**src/rtl/tuple_bit_serializer_if.sv**
```systemverilog
// Tuple input / bit-serial output bundle for tuple_bit_serializer.
// master = serializer side, slave = producer/sink environment side.
interface tuple_bit_serializer_if #(
  parameter int DEPTH = 2,
  parameter int CNT_W = $clog2(DEPTH + 1)
);
  logic             I__0;
  logic             I__1;
  logic             I_valid;
  logic             I_ready;
  logic             O_data;
  logic             O_valid;
  logic             O_ready;
  logic             O_last;
  logic [CNT_W-1:0] count;

  modport master (
    input  I__0, I__1, I_valid, O_ready,
    output I_ready, O_data, O_valid, O_last, count
  );

  modport slave (
    output I__0, I__1, I_valid, O_ready,
    input  I_ready, O_data, O_valid, O_last, count
  );
endinterface

```
**src/rtl/tuple_bit_serializer.sv**
```systemverilog
// Buffers {I__1,I__0} tuples in a FIFO and streams them bit-serially, element 0 first.
// Define TUPLE_SERIALIZER_PARITY_EN to append a third (XOR parity) beat per tuple.
module tuple_bit_serializer #(
  parameter int DEPTH = 2,
  parameter int CNT_W = $clog2(DEPTH + 1)
) (
  input  logic                   CLK,
  input  logic                   ASYNCRESETN,
  tuple_bit_serializer_if.master bus
);
  localparam int               PTR_W = $clog2(DEPTH);
  localparam logic [CNT_W-1:0] FULL  = CNT_W'(DEPTH);
`ifdef TUPLE_SERIALIZER_PARITY_EN
  localparam int SR_W = 3;
  typedef enum logic [1:0] {IDLE = 2'd0, BEAT0 = 2'd1, BEAT1 = 2'd2, BEATP = 2'd3} state_t;
`else
  localparam int SR_W = 2;
  typedef enum logic [1:0] {IDLE = 2'd0, BEAT0 = 2'd1, BEAT1 = 2'd2} state_t;
`endif

  state_t            state_q, state_d;
  logic [PTR_W-1:0]  wr_ptr_q, wr_ptr_d;
  logic [PTR_W-1:0]  rd_ptr_q, rd_ptr_d;
  logic [CNT_W-1:0]  count_q, count_d;
  logic [SR_W-1:0]   sr_q, sr_d;
  logic [1:0]        mem_q [DEPTH];
  logic [1:0]        head;
  logic [SR_W-1:0]   load;
  logic              push, pop, beat_hs, o_data, o_last;

  // Space is judged from registered occupancy only; a same-cycle pop never frees a slot.
  assign push = bus.I_valid && (count_q != FULL);
  assign head = mem_q[rd_ptr_q];
`ifdef TUPLE_SERIALIZER_PARITY_EN
  assign load = {^head, head};
`else
  assign load = head;
`endif

  always_comb begin
    state_d  = state_q;
    sr_d     = sr_q;
    rd_ptr_d = rd_ptr_q;
    pop      = 1'b0;
    o_data   = 1'b0;
    o_last   = 1'b0;
    beat_hs  = (state_q != IDLE) && bus.O_ready;
    case (state_q)
      IDLE: begin
        if (count_q != '0) begin
          pop     = 1'b1;
          state_d = BEAT0;
        end
      end
      BEAT0: begin
        o_data = sr_q[0];
        if (beat_hs) state_d = BEAT1;
      end
`ifdef TUPLE_SERIALIZER_PARITY_EN
      BEAT1: begin
        o_data = sr_q[1];
        if (beat_hs) state_d = BEATP;
      end
      BEATP: begin
        o_data = sr_q[2];
        o_last = 1'b1;
        if (beat_hs) begin
          if (count_q != '0) begin
            pop     = 1'b1;
            state_d = BEAT0;
          end else begin
            state_d = IDLE;
          end
        end
      end
`else
      BEAT1: begin
        o_data = sr_q[1];
        o_last = 1'b1;
        // Reload on the final beat so consecutive tuples stream without a bubble.
        if (beat_hs) begin
          if (count_q != '0) begin
            pop     = 1'b1;
            state_d = BEAT0;
          end else begin
            state_d = IDLE;
          end
        end
      end
`endif
      default: state_d = IDLE;
    endcase
    if (pop) begin
      sr_d     = load;
      rd_ptr_d = rd_ptr_q + PTR_W'(1);
    end
  end

  always_comb begin
    wr_ptr_d = wr_ptr_q;
    count_d  = count_q;
    if (push) wr_ptr_d = wr_ptr_q + PTR_W'(1);
    case ({push, pop})
      2'b10:   count_d = count_q + CNT_W'(1);
      2'b01:   count_d = count_q - CNT_W'(1);
      default: count_d = count_q;
    endcase
  end

  always_ff @(posedge CLK or negedge ASYNCRESETN) begin
    if (!ASYNCRESETN) begin
      state_q  <= IDLE;
      wr_ptr_q <= '0;
      rd_ptr_q <= '0;
      count_q  <= '0;
      sr_q     <= '0;
    end else begin
      state_q  <= state_d;
      wr_ptr_q <= wr_ptr_d;
      rd_ptr_q <= rd_ptr_d;
      count_q  <= count_d;
      sr_q     <= sr_d;
    end
  end

  // FIFO storage is pure data; occupancy/pointers decide what is valid.
  always_ff @(posedge CLK) begin
    if (push) mem_q[wr_ptr_q] <= {bus.I__1, bus.I__0};
  end

  assign bus.I_ready = (count_q != FULL);
  assign bus.O_valid = (state_q != IDLE);
  assign bus.O_data  = o_data;
  assign bus.O_last  = o_last;
  assign bus.count   = count_q;
endmodule

```
**src/flat_wrapper.sv**
```systemverilog
// flat-port wrapper written by rule: the top's interface ports become plain ports
module tuple_bit_serializer_flat 
#(
  parameter int DEPTH = 2,
  parameter int CNT_W = $clog2(DEPTH + 1)
)
  (CLK, ASYNCRESETN, bus_I__0, bus_I__1, bus_I_valid, bus_O_ready, bus_I_ready, bus_O_data, bus_O_valid, bus_O_last, bus_count);
  tuple_bit_serializer_if #(.DEPTH(DEPTH), .CNT_W(CNT_W)) bus_i ();
  input  logic CLK;
  input  logic ASYNCRESETN;
  input wire logic [$bits(bus_i.I__0)-1:0] bus_I__0;
  input wire logic [$bits(bus_i.I__1)-1:0] bus_I__1;
  input wire logic [$bits(bus_i.I_valid)-1:0] bus_I_valid;
  input wire logic [$bits(bus_i.O_ready)-1:0] bus_O_ready;
  output wire logic [$bits(bus_i.I_ready)-1:0] bus_I_ready;
  output wire logic [$bits(bus_i.O_data)-1:0] bus_O_data;
  output wire logic [$bits(bus_i.O_valid)-1:0] bus_O_valid;
  output wire logic [$bits(bus_i.O_last)-1:0] bus_O_last;
  output wire logic [$bits(bus_i.count)-1:0] bus_count;
  assign bus_i.I__0 = bus_I__0;
  assign bus_i.I__1 = bus_I__1;
  assign bus_i.I_valid = bus_I_valid;
  assign bus_i.O_ready = bus_O_ready;
  assign bus_I_ready = bus_i.I_ready;
  assign bus_O_data = bus_i.O_data;
  assign bus_O_valid = bus_i.O_valid;
  assign bus_O_last = bus_i.O_last;
  assign bus_count = bus_i.count;
  tuple_bit_serializer #(.DEPTH(DEPTH), .CNT_W(CNT_W)) u_core (.CLK(CLK), .ASYNCRESETN(ASYNCRESETN), .bus(bus_i));
endmodule
```
**config.mk**
```make
export PLATFORM = ihp-sg13g2
export DESIGN_NAME = tuple_bit_serializer_flat
export DESIGN_NICKNAME = d
export VERILOG_FILES = /design/src/rtl/tuple_bit_serializer_if.sv /design/src/rtl/tuple_bit_serializer.sv /design/src/flat_wrapper.sv
export SDC_FILE = /design/constraint.sdc
export NUM_CORES = 1
export LEC_CHECK = 0
export ABC_CLOCK_PERIOD_IN_PS = 2100
export BUFFER_PORTS_ARGS = -buffer_cell sg13g2_buf_2
export CORE_AREA = 25 25 88 91
export CTS_CLUSTER_SIZE = 6
export DETAILED_ROUTE_END_ITERATION = 8
export DIE_AREA = 0 0 113 116
export PLACE_DENSITY = 0.47
export SLEW_MARGIN = 20
export SYNTH_ARGS = -nofsm -noshare
export SYNTH_HDL_FRONTEND = slang
export SYNTH_SLANG_ARGS = --single-unit
```
**constraint.sdc**
```tcl
create_clock -name CLK -period 2.1 [get_ports CLK]
set_clock_uncertainty 0.15 [all_clocks]
set_input_delay 0.42 -clock CLK [delete_from_list [all_inputs] [get_ports CLK]]
set_output_delay 0.42 -clock CLK [all_outputs]
set_load 0.02 [all_outputs]
```
==> results.md, run 1 <==
- Status: finished, final reports clean
- RSZ-0062 raised after global routing: false
- YS warnings: 1
- Combinational cell fraction of total power: around a third
- Mapped Cells: 51
- Area grow syn2layout: 14.0%
- Setup bufs post-CTS: 0
- CP arrival: approximately 860 ps
- Tap cells: 0
- Metal4 routed WL: ~4 um
- FF+latch count, synth: 12
- Final Non-Filler Cells: slightly below 70
- R2R depth: 3
- CP Capture Type: output port
- Leakage power: ~180 nW
- Clock slew at reported path FFs: 70 ps
- IO buf count: 11
- Hold crit path type: reg -> reg
- Tmin final: around 1400 ps
- Max VDD drop: 1770 uV
- Fin worst setup slack: 669 ps
- CTS sink cnt: 12
- GRT Residual Overflow: 0
- Metal3 wire length: 696 um
- Die Y: approximately 120 um
- Max-Slew Margin vs Limit: roughly nine tenths
- Setup WS pre-CTS: a little under 900 ps
- Hold Slack: roughly 170 ps
- Number of diodes: 0
- Via count: slightly below 400
- DIE WIDTH: 113 um
- Slowest cell on crit path: dfrbpq_1
- Int Pwr: approximately 0.00067 W
- R2R Setup Slk: around 1100 ps
- Worst-Margin Slew: approximately 200 ps
- GRT Util Overall: approximately 2%
- Sequential fraction of the synthesis area: between 50% and 60%
- Hold Crit Start: u_core.rd_ptr_q
- H-tree depth: 1
- Via/cell ratio: about 5.8
- Global-route wire length before repair: 2.77 mm
- CP max stage delay: between 200 and 300 ps
- Most common cell after layout, fill and taps aside: buf_2
- Net Sw Frac: around a quarter
- Pin count of the biggest net entering global routing: 9
- DR pass1 iterations: 2
- Power density cells: 742 mW/mm^2
- IO Pins: 12
- CP startpoint kind: register
- Max_cap viols: 0
- # hold bufs at CTS: 0
- Share of cells above drive strength 1: between 30% and 40%
- Setup violators final: 0
- Crit Path Category: reg -> out
- P_sw: 0.000226 W
- Worst skew pair latency: approximately 170 ps
- CP max FO: 7
- Critical R2R Capture: u_core.sr_q[0]
- Hpwl dp: 1.29 mm
- Period Utilization, post-route: 68.2%
- Wl on Metal2: 971 um
- Hold path depth: 1
- DRC viols: 0
- Syn Area/Cell: between 20 and 25 um^2
- # resized after CTS: 0
- Clock share of power: a little over 8%
- R2R Path Start: u_core.state_q[1]
- Routed len/inst: approximately 25 um
- Sequential Power Share: 59.0%
- Clock Tree Root: buf_2
- Distinct cells, synth: 20
- Worst EP required: 1530 ps
- Initial cell density of the core: between 20% and 30%
- Final WL: between 1.5 and 2 mm
- 1st-iter DRT viols: 27
- Setup_tns: 0 ps
- Die Area: approximately 0.013 mm^2
- Core Region: between 0.004 and 0.005 mm^2
- Dpl cells: 65
- CTS tree: built
- Max-fanout violation count: 0
- Max clock buf depth: 2
- TritonCTS Buffers: 3
- Final net count: 76
- Final Hold Violating Endpoints: 0
- Most frequent cells in the layout: buf_2, dfrbpq_1, mux2_1
- Vias in the first global route: 436
- Hold Path End: u_core.rd_ptr_q
- Antenna violations before repair: 0
- Row cnt: 17
- Fmax achieved: approximately 700 MHz
- Final Max Slew Viols: 0
- GPL Wtd Cong: 0.468
- Worst-path cell chain: inv_1 > nor3_1 > a21o_1 > buf_2
- Synthesized area: 0.00106 mm^2
- Final antenna-violating net count: 0
## how the worst max path moves through the flow
stage	slack (ps)	depth (start not counted)	start	to
3_3_place_gp	870	4	u_core.state_q[0]	bus_O_data
6_report	670	4	u_core.state_q[0]	bus_O_data
2_1_floorplan	890	2	u_core.state_q[1]	bus_O_data
5_1_grt	550	4	u_core.state_q[0]	bus_O_data
3_5_place_dp	870	4	u_core.state_q[0]	bus_O_data
4_1_cts	660	4	u_core.state_q[0]	bus_O_data
## cell families after synthesis
kind of cell	after synthesis	share of synthesized area [%]
xor+xnor	2	2.74
other cells	1	0.685
simple gates	17	17.5
compound gates	6	5.99
buf+inv	4	2.23
flops	12	55.5
mux	9	15.4
## sequential cells by signal, indices dropped and copies added (netlist names)
name	count
u_core.mem_q	4
u_core.bus.count	2
u_core.sr_q	2
u_core.state_q	2
u_core.rd_ptr_q	1
u_core.wr_ptr_q	1
## synth_stat cells
master	number	area, um^2
dfrbpq_1	12	588
mux2_1	9	163
inv_1	3	16.3
nand2b_1	3	27.2
o21ai_1	3	27.2
a21o_1	2	25.4
nand3b_1	2	25.4
nor2b_2	2	25.4
nor3_1	2	18.1
nor3_2	2	32.7
or2_2	2	21.8
a22oi_1	1	10.8
and2_1	1	9.07
inv_2	1	7.26
nand3_1	1	9.07
nor2_1	1	7.26
nor2b_1	1	9.07
tiehi	1	7.26
xnor2_1	1	14.5
xor2_1	1	14.5
## power by group through the flow
stage	clock, W	combinational [W]	sequential (W)
2_1_floorplan	0	0.000221	0.000527
3_3_place_gp	0	0.000303	0.000535
3_5_place_dp	0	0.000295	0.000538
4_1_cts	0.0000777	0.000298	0.000531
5_1_grt	0.0000884	0.000326	0.000542
6_report	0.0000741	0.000293	0.000529
## worst max-delay path: cells and delay by family (launching register included)
kind            cells  cell delay (ps)
flops               1              270
buf+inv             2              200
simple gates        1              130
compound gates      1              100
## metrics by stage
step / total power [W] / instance area (um^2) / util [%]
6_report: 0.000896 / 1210 / 30.1
5_1_grt: 0.000957 / 1210 / 30.1
4_1_cts: 0.000907 / 1210 / 30.1
3_5_place_dp: 0.000833 / 1180 / 29.5
3_3_place_gp: 0.000838 / 1180 / 29.5
2_1_floorplan: 0.000748 / 1080 / -
## layer usage
layer	share of wire, %	global-route usage, %	vias to the layer above
Metal1	-	-	215
Metal2	58	5.41	174
Metal3	42	3.00	4
Metal4	0.24	0	0
Metal5	0	0	-
## area by class of cell
class,instances,area [um^2]
Fill cell,275,2800
Sequential cell,12,588
Multi-Input combinational cell,34,441
Timing Repair Buffer,11,99.8
Tie cell,4,29.0
Clock buffer,3,27.2
Inverter,4,23.6
No activity file was read; power rests on OpenSTA's default activity.
==> inputs of run 2 (changes only) <==
--- a/config.mk
+++ b/config.mk
@@ -5,13 +5,13 @@
 export SDC_FILE = /design/constraint.sdc
 export NUM_CORES = 1
 export LEC_CHECK = 0
-export ABC_CLOCK_PERIOD_IN_PS = 2100
+export ABC_CLOCK_PERIOD_IN_PS = 1300
 export BUFFER_PORTS_ARGS = -buffer_cell sg13g2_buf_2
 export CORE_AREA = 25 25 88 91
 export CTS_CLUSTER_SIZE = 6
 export DETAILED_ROUTE_END_ITERATION = 8
 export DIE_AREA = 0 0 113 116
-export PLACE_DENSITY = 0.47
+export PLACE_DENSITY = 0.49
 export SLEW_MARGIN = 20
 export SYNTH_ARGS = -nofsm -noshare
 export SYNTH_HDL_FRONTEND = slang
==> constraint.sdc (replaced) <==
create_clock -name CLK -period 1.3 [get_ports CLK]
set_clock_uncertainty 0.15 [all_clocks]
set_input_delay 0.26 -clock CLK [delete_from_list [all_inputs] [get_ports CLK]]
set_output_delay 0.26 -clock CLK [all_outputs]
set_load 0.02 [all_outputs]
==> run 2 against run 1 <==
Die area unchanged. Routed wire length grew 1.7%. Critical path type unchanged. Largest cell class unchanged. Worst hold slack worse by 40 ps. Non-clock buffer count is 2 higher. Sequential power grew 59%. Highest routed layer is now Metal3.
==> results.md, run 2 (synthesized netlist as in run 1, its figures left out) <==
- CP Capture Type: output port
- Die Y: between 100 and 150 um
- Fmax achieved: ~850 MHz
- Setup_tns: 0 ps
- Row cnt: 17
- Status: finished, final reports clean
- DRC viols: 0
- RSZ-0062 raised after global routing: false
- Critical R2R Capture: u_core.sr_q[1]
- P_sw: roughly 0.00037 W
- Antenna violations before repair: 0
- R2R depth: 4
- Core Region: 0.00401 mm^2
- CP arrival: just under 800 ps
- # hold bufs at CTS: 0
- Most frequent cells in the layout: buf_2, dfrbpq_1, mux2_1
- Final net count: between 70 and 80
- Max VDD drop: 3950 uV
- Hpwl dp: approximately 1.3 mm
- Share of cells above drive strength 1: a little under a third
- Dpl cells: 65
- Net Sw Frac: roughly a quarter
- Metal3 wire length: a little under 900 um
- 1st-iter DRT viols: 16
- Worst skew pair latency: 170 ps
- IO buf count: 11
- Wl on Metal2: just over 800 um
- Final Non-Filler Cells: 70
- Hold crit path type: in -> reg
- Combinational cell fraction of total power: 34.2%
- Sequential Power Share: roughly 58%
- Worst-Margin Slew: between 200 and 250 ps
- Total chip power: roughly 0.0015 W
- IO Pins: 12
- Clock Tree Root: buf_2
- Pin count of the biggest net entering global routing: 9
- Final antenna-violating net count: 0
- R2R Path Start: u_core.state_q[0]
- Worst EP required: 890 ps
- CP startpoint: u_core.state_q[1]
- Max clock buf depth: 2
- Max-fanout violation count: 0
- Clock slew at reported path FFs: 70 ps
- Most common cell after layout, fill and taps aside: buf_2
- Final Hold Violating Endpoints: 0
- DR pass1 iterations: 2
- Tmin final: approximately 1200 ps
- DIE WIDTH: between 100 and 150 um
- Crit Path Category: reg -> out
- R2R Setup Slk: 250 ps
- TritonCTS Buffers: 3
- Routed len/inst: around 24 um
- Clock share of power: slightly above 8%
- Initial cell density of the core: a little over a quarter
- Global-route wire length before repair: 2.64 mm
- H-tree depth: 1
- Critical Path Sink: bus_O_data
- GPL Wtd Cong: between 0.4 and 0.5
- Setup violators final: 0
- Tap cells: 0
- Metal4 routed WL: 0 um
- Vias in the first global route: 443
- Final WL: about 1.7 mm
- GRT Residual Overflow: 0
- Number of flip-flops under the largest register name: 4
- Via count: ~370
- Via/cell ratio: around 5.3
- CTS tree: built
- Final Max Slew Viols: 0
- CP startpoint kind: register
- Hold Slack: 134 ps
- Power density cells: around 1200 mW/mm^2
- Period Utilization, post-route: 90.8%
- Area grow syn2layout: 15.6%
- CTS sink cnt: 12
- CP max FO: 7
- GRT Util Overall: roughly 1.9%
- Max-Slew Margin vs Limit: between 90% and 100%
- Most flop-heavy register: u_core.mem_q
- Int Pwr: around 0.0011 W
- Number of diodes: 0
- Die Area: 0.0131 mm^2
- Leakage power: 175 nW
- Max_cap viols: 0
==> run 2: worst min-delay path by stage <==
stage | slack [ps] | from | to | depth (start not counted)
global placement | 160 | u_core.mem_q[0][0] | u_core.mem_q[0][0] | 1
detailed placement | 150 | u_core.rd_ptr_q | u_core.rd_ptr_q | 1
finish | 130 | bus_I__0 | u_core.mem_q[1][0] | 2
CTS | 130 | bus_I__0 | u_core.mem_q[0][0] | 2
floorplan | 130 | u_core.rd_ptr_q | u_core.rd_ptr_q | 1
global route | 120 | bus_I__0 | u_core.mem_q[0][0] | 2
==> run 2: worst max-delay path, cell delays in order, from the launching register on <==
cell,delay (ps)
dfrbpq_1,250
nor2b_1,140
a21o_1,120
buf_2,100
==> run 2: power groups by stage <==
stage,clock (W),sequential [W],combinational [W]
3_5_place_dp,0,0.000868,0.000479
4_1_cts,0.000126,0.000858,0.000484
3_3_place_gp,0,0.000867,0.000483
2_1_floorplan,0,0.000851,0.000357
6_report,0.000119,0.000842,0.000499
5_1_grt,0.000137,0.000862,0.000555
==> run 2: cell type report <==
type / instances / area [um^2]
inverters: 4 / 23.6
multi-input cells: 34 / 441
repair buffers: 13 / 114
fillers: 284 / 2790
clock buffers: 3 / 27.2
flip-flops and latches: 12 / 590
tie cells: 4 / 29.0
==> run 2: repair_timing <==
action	4_1_cts	5_1_grt
endpoints found under the setup margin	0	1
gates resized for setup	0	1
setup buffers	0	2
==> run 2: layer usage <==
layer,track usage [%],vias to the layer above,share of wire [%]
Metal2,3.52,155,48
Metal1,-,218,-
Metal3,4.00,0,52
Metal5,0,-,0
Metal4,0,0,0
==> run 2: through the flow <==
step | instance area, um^2 | setup WS [ps] | util, %
after global placement | 1180 | 229 | 29.5
final | 1220 | 120 | 30.5
after detailed placement | 1180 | 225 | 29.5
after floorplan | 1080 | 251 | -
after CTS | 1210 | 20.7 | 30.1
after global routing | 1220 | 27.9 | 30.5
